## src/rtl/lss_pkg.sv

```systemverilog
// Shared definitions for the logic/shift sequencer.
// Op codes, FSM encoding and default widths.
package lss_pkg;

  localparam int DEF_WIDTH   = 32;
  localparam int DEF_SHAMT_W = 5;

  localparam logic [2:0] OP_AND  = 3'b000;
  localparam logic [2:0] OP_OR   = 3'b001;
  localparam logic [2:0] OP_XOR  = 3'b010;
  localparam logic [2:0] OP_NOR  = 3'b011;
  localparam logic [2:0] OP_SLL  = 3'b100;
  localparam logic [2:0] OP_SRL  = 3'b101;
  localparam logic [2:0] OP_SRA  = 3'b110;
  localparam logic [2:0] OP_RSVD = 3'b111;

  typedef enum logic [1:0] {
    S_IDLE  = 2'd0,
    S_SHIFT = 2'd1,
    S_DONE  = 2'd2
  } state_t;

endpackage

```

## src/rtl/logic_shift_sequencer_logic_unit.sv

```systemverilog
// Single-cycle bitwise unit.
// fn selects AND / OR / XOR / NOR.
module logic_unit
  import lss_pkg::*;
#(
  parameter int WIDTH = DEF_WIDTH
) (
  input  logic [WIDTH-1:0] a,
  input  logic [WIDTH-1:0] b,
  input  logic [1:0]       fn,
  output logic [WIDTH-1:0] y
);

  // Bitwise function select
  always_comb begin
    y = '0;
    unique case (fn)
      OP_AND[1:0]: y = a & b;
      OP_OR[1:0]:  y = a | b;
      OP_XOR[1:0]: y = a ^ b;
      OP_NOR[1:0]: y = ~(a | b);
      default:     y = '0;
    endcase
  end

endmodule

```

## src/rtl/logic_shift_sequencer.sv

```systemverilog
// Logic/shift controller: bitwise ops in one cycle,
// shifts iterated one bit per cycle.
module logic_shift_sequencer
  import lss_pkg::*;
#(
  parameter int WIDTH   = DEF_WIDTH,
  parameter int SHAMT_W = DEF_SHAMT_W
) (
  input  logic             clk,
  input  logic             rst,
  input  logic             req_valid,
  output logic             req_ready,
  input  logic [2:0]       op,
  input  logic [WIDTH-1:0] a,
  input  logic [WIDTH-1:0] b,
  output logic             res_valid,
  input  logic             res_ready,
  output logic [WIDTH-1:0] result,
  output logic             busy
);

  state_t state, state_nxt;

  logic [WIDTH-1:0]   acc;
  logic [WIDTH-1:0]   acc_nxt;
  logic [SHAMT_W-1:0] cnt;
  logic [2:0]         op_q;
  logic [WIDTH-1:0]   lu_y;
  logic [WIDTH-1:0]   lu_res;
  logic [SHAMT_W-1:0] shamt;

  logic accept;
  logic is_rsvd;
  logic is_shift;
  logic one_cyc;
  logic long_sh;
  logic last;

  logic_unit #(
    .WIDTH(WIDTH)
  ) u_lu (
    .a  (a),
    .b  (b),
    .fn (op[1:0]),
    .y  (lu_y)
  );

  assign shamt    = b[SHAMT_W-1:0];
  assign accept   = (state == S_IDLE) && req_valid;
  assign is_rsvd  = (op == OP_RSVD);
  assign is_shift = op[2] && !is_rsvd;
  assign long_sh  = is_shift && (shamt != '0);
  assign one_cyc  = !long_sh;
  assign lu_res   = is_rsvd ? '0 : lu_y;
  assign last     = (cnt == SHAMT_W'(1));

  // One-bit shift step in the latched direction
  always_comb begin
    acc_nxt = acc;
    unique case (op_q)
      OP_SLL:  acc_nxt = {acc[WIDTH-2:0], 1'b0};
      OP_SRL:  acc_nxt = {1'b0, acc[WIDTH-1:1]};
      OP_SRA:  acc_nxt = {acc[WIDTH-1], acc[WIDTH-1:1]};
      default: acc_nxt = acc;
    endcase
  end

  // State register
  always_ff @(posedge clk) begin
    if (rst) state <= S_IDLE;
    else     state <= state_nxt;
  end

  // Next-state logic
  always_comb begin
    state_nxt = state;
    unique case (state)
      S_IDLE: begin
        if (req_valid)
          state_nxt = one_cyc ? S_DONE : S_SHIFT;
      end
      S_SHIFT: begin
        if (last) state_nxt = S_DONE;
      end
      S_DONE: begin
        if (res_ready) state_nxt = S_IDLE;
      end
      default: state_nxt = S_IDLE;
    endcase
  end

  // Handshake outputs decoded from state
  always_comb begin
    req_ready = (state == S_IDLE);
    res_valid = (state == S_DONE);
    busy      = (state != S_IDLE);
  end

  // Datapath: operand capture, shift iteration, result write
  always_ff @(posedge clk) begin
    if (rst) begin
      result <= '0;
      acc    <= '0;
      cnt    <= '0;
      op_q   <= OP_AND;
    end else if (accept) begin
      unique case (1'b1)
        !is_shift: result <= lu_res;
        is_shift && !long_sh: result <= a;
        long_sh: begin
          acc  <= a;
          cnt  <= shamt;
          op_q <= op;
        end
        default: result <= result;
      endcase
    end else if (state == S_SHIFT) begin
      acc <= acc_nxt;
      cnt <= cnt - SHAMT_W'(1);
      if (last) result <= acc_nxt;
    end
  end

endmodule
```

## config.mk

```make
export PLATFORM = asap7
export DESIGN_NAME = logic_shift_sequencer
export DESIGN_NICKNAME = d
export VERILOG_FILES = /design/src/rtl/lss_pkg.sv /design/src/rtl/logic_shift_sequencer_logic_unit.sv /design/src/rtl/logic_shift_sequencer.sv
export SDC_FILE = /design/constraint.sdc
export NUM_CORES = 1
export LEC_CHECK = 0
export ABC_AREA = 1
export ABC_CLOCK_PERIOD_IN_PS = 220
export BUFFER_PORTS_ARGS = -buffer_cell BUFx2_ASAP7_75t_R
export CAP_MARGIN = 10
export CELL_PAD_IN_SITES_DETAIL_PLACEMENT = 1
export CELL_PAD_IN_SITES_GLOBAL_PLACEMENT = 1
export CORE_AREA = 1.2 1.2 16.2 16.4
export CORNER = BC
export DETAILED_ROUTE_END_ITERATION = 8
export DIE_AREA = 0 0 17.4 17.6
export GPL_ROUTABILITY_DRIVEN = 1
export PLACE_DENSITY_LB_ADDON = 0.25
export SLEW_MARGIN = 20
export SYNTH_ARGS = -nofsm -noshare
export SYNTH_HDL_FRONTEND = slang
export SYNTH_SLANG_ARGS = --single-unit
```

## constraint.sdc

```tcl
# times in ps, capacitances in fF
create_clock -name clk -period 220 [get_ports clk]
set_input_delay 44 -clock clk [delete_from_list [all_inputs] [get_ports clk]]
set_output_delay 44 -clock clk [all_outputs]
set_load 2 [all_outputs]
```

# Yosys cells after proc, flatten, opt, wreduce, memory -nomap -nowiden
# Index checks and enable logic that the tools add are counted.
[totals] regBits=74 input_bits=71 output_inout_bits=35 elab_cells=60
[op_classes] addsub=1 n_eq_ne=15 mux=18 bitwise_logic=4 reduce_logical=17
[ops] operator="$mux 32" n=7
[ops] operator="$pmux 32 s4" n=1
[ops] operator="$pmux 32 s3" n=1
[ops] operator="$pmux 32 s2" n=1
[ops] operator="$and 32x32->32" n=1
[ops] operator="$not 32->32" n=1
[ops] operator="$or 32x32->32" n=1
[ops] operator="$xor 32x32->32" n=1
[ops] operator="$mux 5" n=3
[ops] operator="$eq 3x3->1 const B" n=4
[ops] operator="$mux 2" n=4
[ops] operator="$eq 2x2->1 const B" n=3
[ops] operator="$pmux 2 s3" n=1
[ops] operator="$reduce_and 3->1" n=2
[ops] operator="$reduce_bool 2->1" n=3
[ops] operator="$eq 5x1->1 const B" n=1
[ops] operator="$reduce_bool 5->1" n=1
[ops] operator="$sub 5x1->5 const B" n=1
[ops] operator="$eq 2x1->1 const B" n=2
[ops] operator="$logic_and 1x1->1" n=4
[ops] operator="$logic_not 2->1" n=2
[ops] operator="$ne 2x1->1 const B" n=2
[ops] operator="$ne 2x2->1 const B" n=2
[ops] operator="$reduce_and 2->1" n=2
[ops] operator="other kinds (2)" n=4

# Logic depth before layout (Yosys ltp)
# Gate-level depths: netlist of run 1.
[logic_depth] depth_word=8 depth_mapped=10 depth_no_buf=8

# By module
# Synthesis of run 1 repeated with hierarchy kept, for this count alone.
[hier_totals] cells_unflattened=1083 hier_area_um2=124.076
[by_module_without_submodules] module="logic_shift_sequencer" instances=1 cells_each=840 area_each_um2=95.397 seq_area_each_um2=21.578
[by_module_without_submodules] module="logic_unit" instances=1 cells_each=243 area_each_um2=28.679 seq_area_each_um2=0.000

# Worst setup path before layout of run 1
# No wires, ideal clock.
[synth_path] path_kind="input to register" start="input port op[1]" end="register acc[1]" setup_time_ps=15.2 t_arrival_ps=189.5 t_required_ps=204.8 slack_ps=15.2 stages=10 n_path_buf=2 path_cell_list="BUFx3 > NAND2x1 > NAND2x1 > AOI21x1 > NAND2x1 > NAND2x2 > BUFx6f > NAND2x1 > NOR2x1 > NOR2x1"
[synth_via] elab_chain_len=6
[synth_rtl] element="start: declaration" line_no="logic_shift_sequencer.sv:13" source="input logic [2:0] op,"
[synth_rtl] element="$eq 3x3->1" line_no="logic_shift_sequencer.sv:50" source="assign is_rsvd = (op == OP_RSVD);"
[synth_rtl] element="$logic_not 1->1" line_no="logic_shift_sequencer.sv:51" source="assign is_shift = op[2] && !is_rsvd;"
[synth_rtl] element="$logic_and 1x1->1" line_no="logic_shift_sequencer.sv:51"
[synth_rtl] element="$logic_and 1x1->1" line_no="logic_shift_sequencer.sv:52" source="assign long_sh = is_shift && (shamt != '0);"
[synth_rtl] element="$ne 2x1->1 (no line)"
[synth_rtl] element="$reduce_and 2->1 (no line)"
[synth_rtl] element="end signal: assignment" line_no="logic_shift_sequencer.sv:118" source="acc <= acc_nxt;"
[synth_rtl] element="end: declaration" line_no="logic_shift_sequencer.sv:24" source="logic [WIDTH-1:0] acc;"
# Every way passes these cells.
# A chain may end at the register's enable or synchronous reset.

# Worst setup path after layout of run 1
[layout_path] start="register state[1]" end="output port busy"
[layout_via] elab_chain_len=1
[layout_rtl] element="start: declaration" line_no="logic_shift_sequencer.sv:22" source="state_t state, state_nxt;"
[layout_rtl] element="start signal: assignment" line_no="logic_shift_sequencer.sv:71" source="else state <= state_nxt;"
[layout_rtl] element="$reduce_bool 2->1" line_no="logic_shift_sequencer.sv:96" source="busy = (state != S_IDLE);"
[layout_rtl] element="end: declaration" line_no="logic_shift_sequencer.sv:19" source="output logic busy"
# Every way passes these cells.

==> out/qor.csv, run 1 <==
metric,value,unit
clock net sink count,74,
CTS max path bufs,2,
type of the worst setup path,flip-flop to primary output,
Detail Route Antenna Nets,0,
required time of the critical path,176,ps
io pins,106,
Avg Vias per Cell,7.128,
routed vias,7912,
GR Layer Usage M2,19.41,%
M3 GRT Util,21.24,%
core area,222.1,sq um
syn_nets,972,
"FF+latch count, synth",74,
CTS buffer count,9,
reg-to-reg startpoint,state[1]$_SDFFE_PP0P_,
die span in x,17.40,microns
RSZ-0062 raised after global routing,false,
"Top FF cell, synth",DFFHQNx1,
Fin Clk Skew,3.647,ps
Post-Syn Instances,901,
layout cell share with drive strength beyond 1,20.80,%
WHS Path Cells,3,
cell total after placement,1093,
Hold Startpoint,a[2],
routed length per instance,2.059,microns
Synth area leaders,"DFFHQNx1 (21%), NOR2x1 (15%), AOI21x1 (14%)",
hold_buf cts,0,
Placement Cell Area,111.1,sq um
WL final,2285,microns
"Seq/Total Area, Yosys",21.41,%
post-synth top area share,21.41,%
first-pass GRT wire length,3725,microns
"Slew Viols, Final",0,
Final Instance Area,113.4,sq um
vias in the first global route,7876,
cell with the most instances after synthesis,NOR2x1,
largest net degree at the start of global routing,45,
Yosys top cell by area,DFFHQNx1,
Max-slew headroom,60.38,%
most used routing layer,M3,
Placer Congestion,0.5436,
DRC Markers,0,
DRT Pass-1 Iters,4,
nets,1066,
most frequent cells after synthesis,"NOR2x1 (174), AOI21x1 (117), NAND2x1 (103)",
maximum VDD drop,4737,uV
Worst EP arrival,165,ps
Mapped Avg Cell Area,0.1119,sq um
"Distinct cells, synth",27,
Initial DRC Count,95,
synthesized area,100.8,sq um
Least-Margin Pin Slew,126.8,ps
outcome,"finished, final reports clean",
post-route insts no fill,1110,
num rows,55,
"Reg clk slew, reported paths",20,ps
die area,306.2,sq um
Starting Density,45.38,%
die height,17.60,microns
R2R setup slack,16,ps
period utilization,94.88,%
clock network latency to the later pin of the worst-skew pair,49,ps
number of port buffers,105,
Cell Pwr Density,16340,mW/mm^2
Max Freq,4.791,GHz
antenna diode count,0,
setup TNS,0,ps
Overflow after GRT,0,
Critical Path Source Type,flip-flop,
All-Layer GR Usage,9.326,%
Worst Path Max Fanout,16,
Tmin final,208.7,ps
detailed placement HPWL,1811,microns
worst min path class,primary input to flip-flop,
final setup vio count,0,
P&R area growth vs syn,12.56,%
GR Util M4,1.835,%
final hold violation count,0,
YS warnings,1,
Hold Path Sink,acc[2]$_SDFFE_PP0P_,
worst r2r path cells,9,
CTS root buffer,BUFx4,
H-tree level count,3,
Layout fillers,1722,
Max Cap Viol,0,
CTS tree,done,
Pleak,67.57,nW
asr flop ratio synth,0,%
Reg-to-Reg End,result[17]$_SDFFE_PP0P_,
Pwr Total,1.854,mW
CP endpoint kind,primary output,
-- stage by stage --
step / hold slack, ps / worst slack, ps / util, %
detailed placement: 45.44 / 11.57 / 50.01
global placement: 45.47 / 11.62 / 50.01
global route: 13.97 / 3.314 / 51.07
floorplan: 44.11 / 15.24 / -
finish: 16.53 / 11.27 / 51.07
CTS: 14.64 / 0.4525 / 51.03
-- kinds of logic (layout without fill, tap and decap cells) --
logic type | Yosys count | count (layout) | synth area share (%)
AND/OR/NAND/NOR | 361 | 361 | 34.33
adder cells (fa/ha/maj) | 16 | 16 | 2.083
buffers and inverters | 148 | 247 | 8.838
flip-flops | 74 | 74 | 21.41
XOR/XNOR | 1 | 1 | 0.1591
AO/OA/AOI/OAI | 301 | 301 | 33.18
-- critical path, stage by stage, from the launching register on --
cell	delay, ps
DFFHQNx2	46
AND2x2	19
BUFx3	23
INVx1	10
BUFx2	16
-- placed cells by master, fill, tap and decap left out, types with 32 or more instances in the layout --
cell type  instances
OAI21x1           57
DFFHQNx1          73
NAND2x1          103
INVx1             81
NOR2x1           174
AOI21x1          117
BUFx2            106
AO21x1            85
NAND3x1           32
-- final cells by class --
class	instances	area, sq um	area share (%)
timing repair buffer	148	12.41	10.94
tap	110	3.208	2.827
clock inverter	1	0.1021	0.08996
inverter	83	3.660	3.226
sequential	74	21.59	19.03
multi-input combinational	679	70.32	61.98
clock buffer	15	2.158	1.902
-- flip-flops by register name, summed over array words and instances (netlist names) --
name	cells
acc	32
state	2
cnt	5
result	32
op_q	3
-- layer usage --
metal | vias to the layer above | wire (microns)
M7 | - | 0
M6 | 0 | 0
M5 | 0 | 82
M4 | 89 | 118
M3 | 265 | 1226
M2 | 4391 | 857
M1 | 3167 | -
-- worst max path at each step --
stage	from	to	slack, ps	cells after the start
floorplan	op[1]	acc[1]$_SDFFE_PP0P_	15	10
global placement	req_valid	result[14]$_SDFFE_PP0P_	12	7
detailed placement	b[2]	acc[3]$_SDFFE_PP0P_	12	9
CTS	state[1]$_SDFFE_PP0P_	busy	0.5	4
global route	state[1]$_SDFFE_PP0P_	busy	3	4
finish	state[1]$_SDFFE_PP0P_	busy	11	4
-- what timing repair did --
item,4_1_cts,5_1_grt
hold endpoints to repair,0,0
setup buffers,0,1
endpoints found under the setup margin,1,2
resized for setup,1,0
-- report_power, final --
group	switching, mW	internal (mW)	total [mW]
registers	0.0335	0.593	0.626
logic	0.479	0.295	0.774
clock network	0.195	0.259	0.454
Power figures use the tool's default switching activity.
==> inputs of run 2 (changes only) <==
--- a/config.mk
+++ b/config.mk
@@ -17,6 +17,7 @@
 export DIE_AREA = 0 0 17.4 17.6
 export GPL_ROUTABILITY_DRIVEN = 1
 export PLACE_DENSITY_LB_ADDON = 0.25
+export RECOVER_POWER = 25
 export SLEW_MARGIN = 20
 export SYNTH_ARGS = -nofsm -noshare
 export SYNTH_HDL_FRONTEND = slang
==> out/qor.csv, run 2 (synthesized netlist as in run 1, its figures left out) <==
metric,value,unit
outcome,"finished, final reports clean",
io pins,106,
number of port buffers,105,
CP cell instances,"AND2x2, BUFx3, INVx1, BUFx2",
CTS tree,done,
DR WL M3,1226,microns
maximum VDD drop,4737,uV
largest net degree at the start of global routing,45,
Clk pwr share,24.5,%
required time of the critical path,176,ps
nets,1066,
Detail Route Antenna Nets,0,
Pint,1.147,mW
detailed placement HPWL,1811,microns
Placer Congestion,0.5436,
Worst Path Max Fanout,16,
Max Freq,4.791,GHz
M4 WL,118,microns
"Slew Viols, Final",0,
clock network latency to the later pin of the worst-skew pair,49,ps
H-tree level count,3,
hold_buf cts,0,
DRT Pass-1 Iters,4,
biggest regs,"acc x32, result x32, cnt x5",
Starting Density,45.38,%
combinational share of power,41.7,%
routed length per instance,2.059,microns
DRC Markers,0,
Overflow after GRT,0,
critical path startpoint,state[1]$_SDFFE_PP0P_,
num rows,55,
Net Sw Power,706.1,uW
Cell Pwr Density,16350,mW/mm^2
Initial DRC Count,95,
type of the worst setup path,flip-flop to primary output,
Layout fillers,1723,
buffers and inverters on the worst path,3,
die span in x,17.40,microns
vias in the first global route,7876,
All-Layer GR Usage,9.326,%
Pwr Total,1.853,mW
Avg Vias per Cell,7.127,
max incr delay on CP,46,ps
Critical Path Source Type,flip-flop,
final hold violation count,0,
setup TNS,0,ps
first-pass GRT wire length,3725,microns
core area,222.1,sq um
Pleak,67.53,nW
CTS buffer count,9,
Tmin final,208.7,ps
"commonest cells after routing, fill and taps aside","NOR2x1 (175), AOI21x1 (117), BUFx2 (106)",
period utilization,94.88,%
CTS max path bufs,2,
antenna diode count,0,
"Core Util, Final",51.05,%
"most common cell after layout, fill and taps aside",NOR2x1,
final setup vio count,0,
layout cell share with drive strength beyond 1,20.70,%
WL final,2285,microns
Max Cap Viol,0,
reg-to-reg startpoint,state[1]$_SDFFE_PP0P_,
register share of total power,33.8,%
DR top layer,M5,
CP endpoint kind,primary output,
"CP delay by family, top",buffers and inverters,
Least-Margin Pin Slew,126.8,ps
RSZ-0062 raised after global routing,false,
Fin Clk Skew,3.647,ps
clock net sink count,74,
DRT M2 WL,858,microns
Worst path slowest cell,DFFHQNx2,
die height,17.60,microns
Hold Startpoint,a[2],
die area,306.2,sq um
routed vias,7911,
"Reg clk slew, reported paths",20,ps
Worst EP arrival,165,ps
CTS root buffer,BUFx4,
Sw Share,38.10,%
P&R area growth vs syn,12.50,%
Max-slew headroom,60.38,%
worst min path class,primary input to flip-flop,
-- run 2: area by class of cell --
type | instances | area (sq um) | share of cell area (%)
multi-input combinational | 679 | 70.26 | 61.96
sequential | 74 | 21.59 | 19.04
timing repair buffer | 148 | 12.41 | 10.94
inverter | 83 | 3.660 | 3.227
tap | 110 | 3.208 | 2.829
clock buffer | 15 | 2.158 | 1.903
clock inverter | 1 | 0.1021 | 0.09001
-- run 2: worst paths after layout --
kind | to | slack (ps) | cells past startpoint
setup / recovery | busy | 11 | 4
hold / removal | acc[2]$_SDFFE_PP0P_ | 17 | 3
setup reg to reg | result[17]$_SDFFE_PP0P_ | 16 | 9
hold reg to reg | acc[15]$_SDFFE_PP0P_ | 46 | 2
-- run 2: tightest hold or removal path, cell delays in order --
cell and delay [ps]:
BUFx2 15, AOI211x1 11, NOR2x1 7
-- run 2: power by group through the flow --
stage          Sequential, mW  Clock, mW  Combinational, mW
3_5_place_dp            0.646          0              0.776
3_3_place_gp            0.646          0              0.770
5_1_grt                 0.629      0.476              0.814
4_1_cts                 0.627      0.459              0.778
2_1_floorplan           0.642          0              0.635
6_report                0.626      0.454              0.773
-- run 2: what timing repair did --
item                       CTS  global route
resized for setup            1             0
setup endpoints to repair    1             2
setup buffers                0             1
-- run 2: stage by stage --
step / std cells / setup slack [ps] / cell area (sq um) / hold slack [ps]
detailed placement: 1093 / 11.57 / 111.1 / 45.44
global route: 1110 / 3.314 / 113.4 / 13.97
global placement: 1093 / 11.62 / 111.1 / 45.47
CTS: 1109 / 0.4525 / 113.4 / 14.64
finish: 1110 / 11.27 / 113.4 / 16.53
floorplan: 901 / 15.24 / 100.8 / 44.11
-- run 2: metal layers --
layer	GRT usage, %	up-vias
M1	-	3167
M2	19.41	4390
M3	21.24	265
M4	1.835	89
M5	2.271	0
M6	0	0
M7	0	-
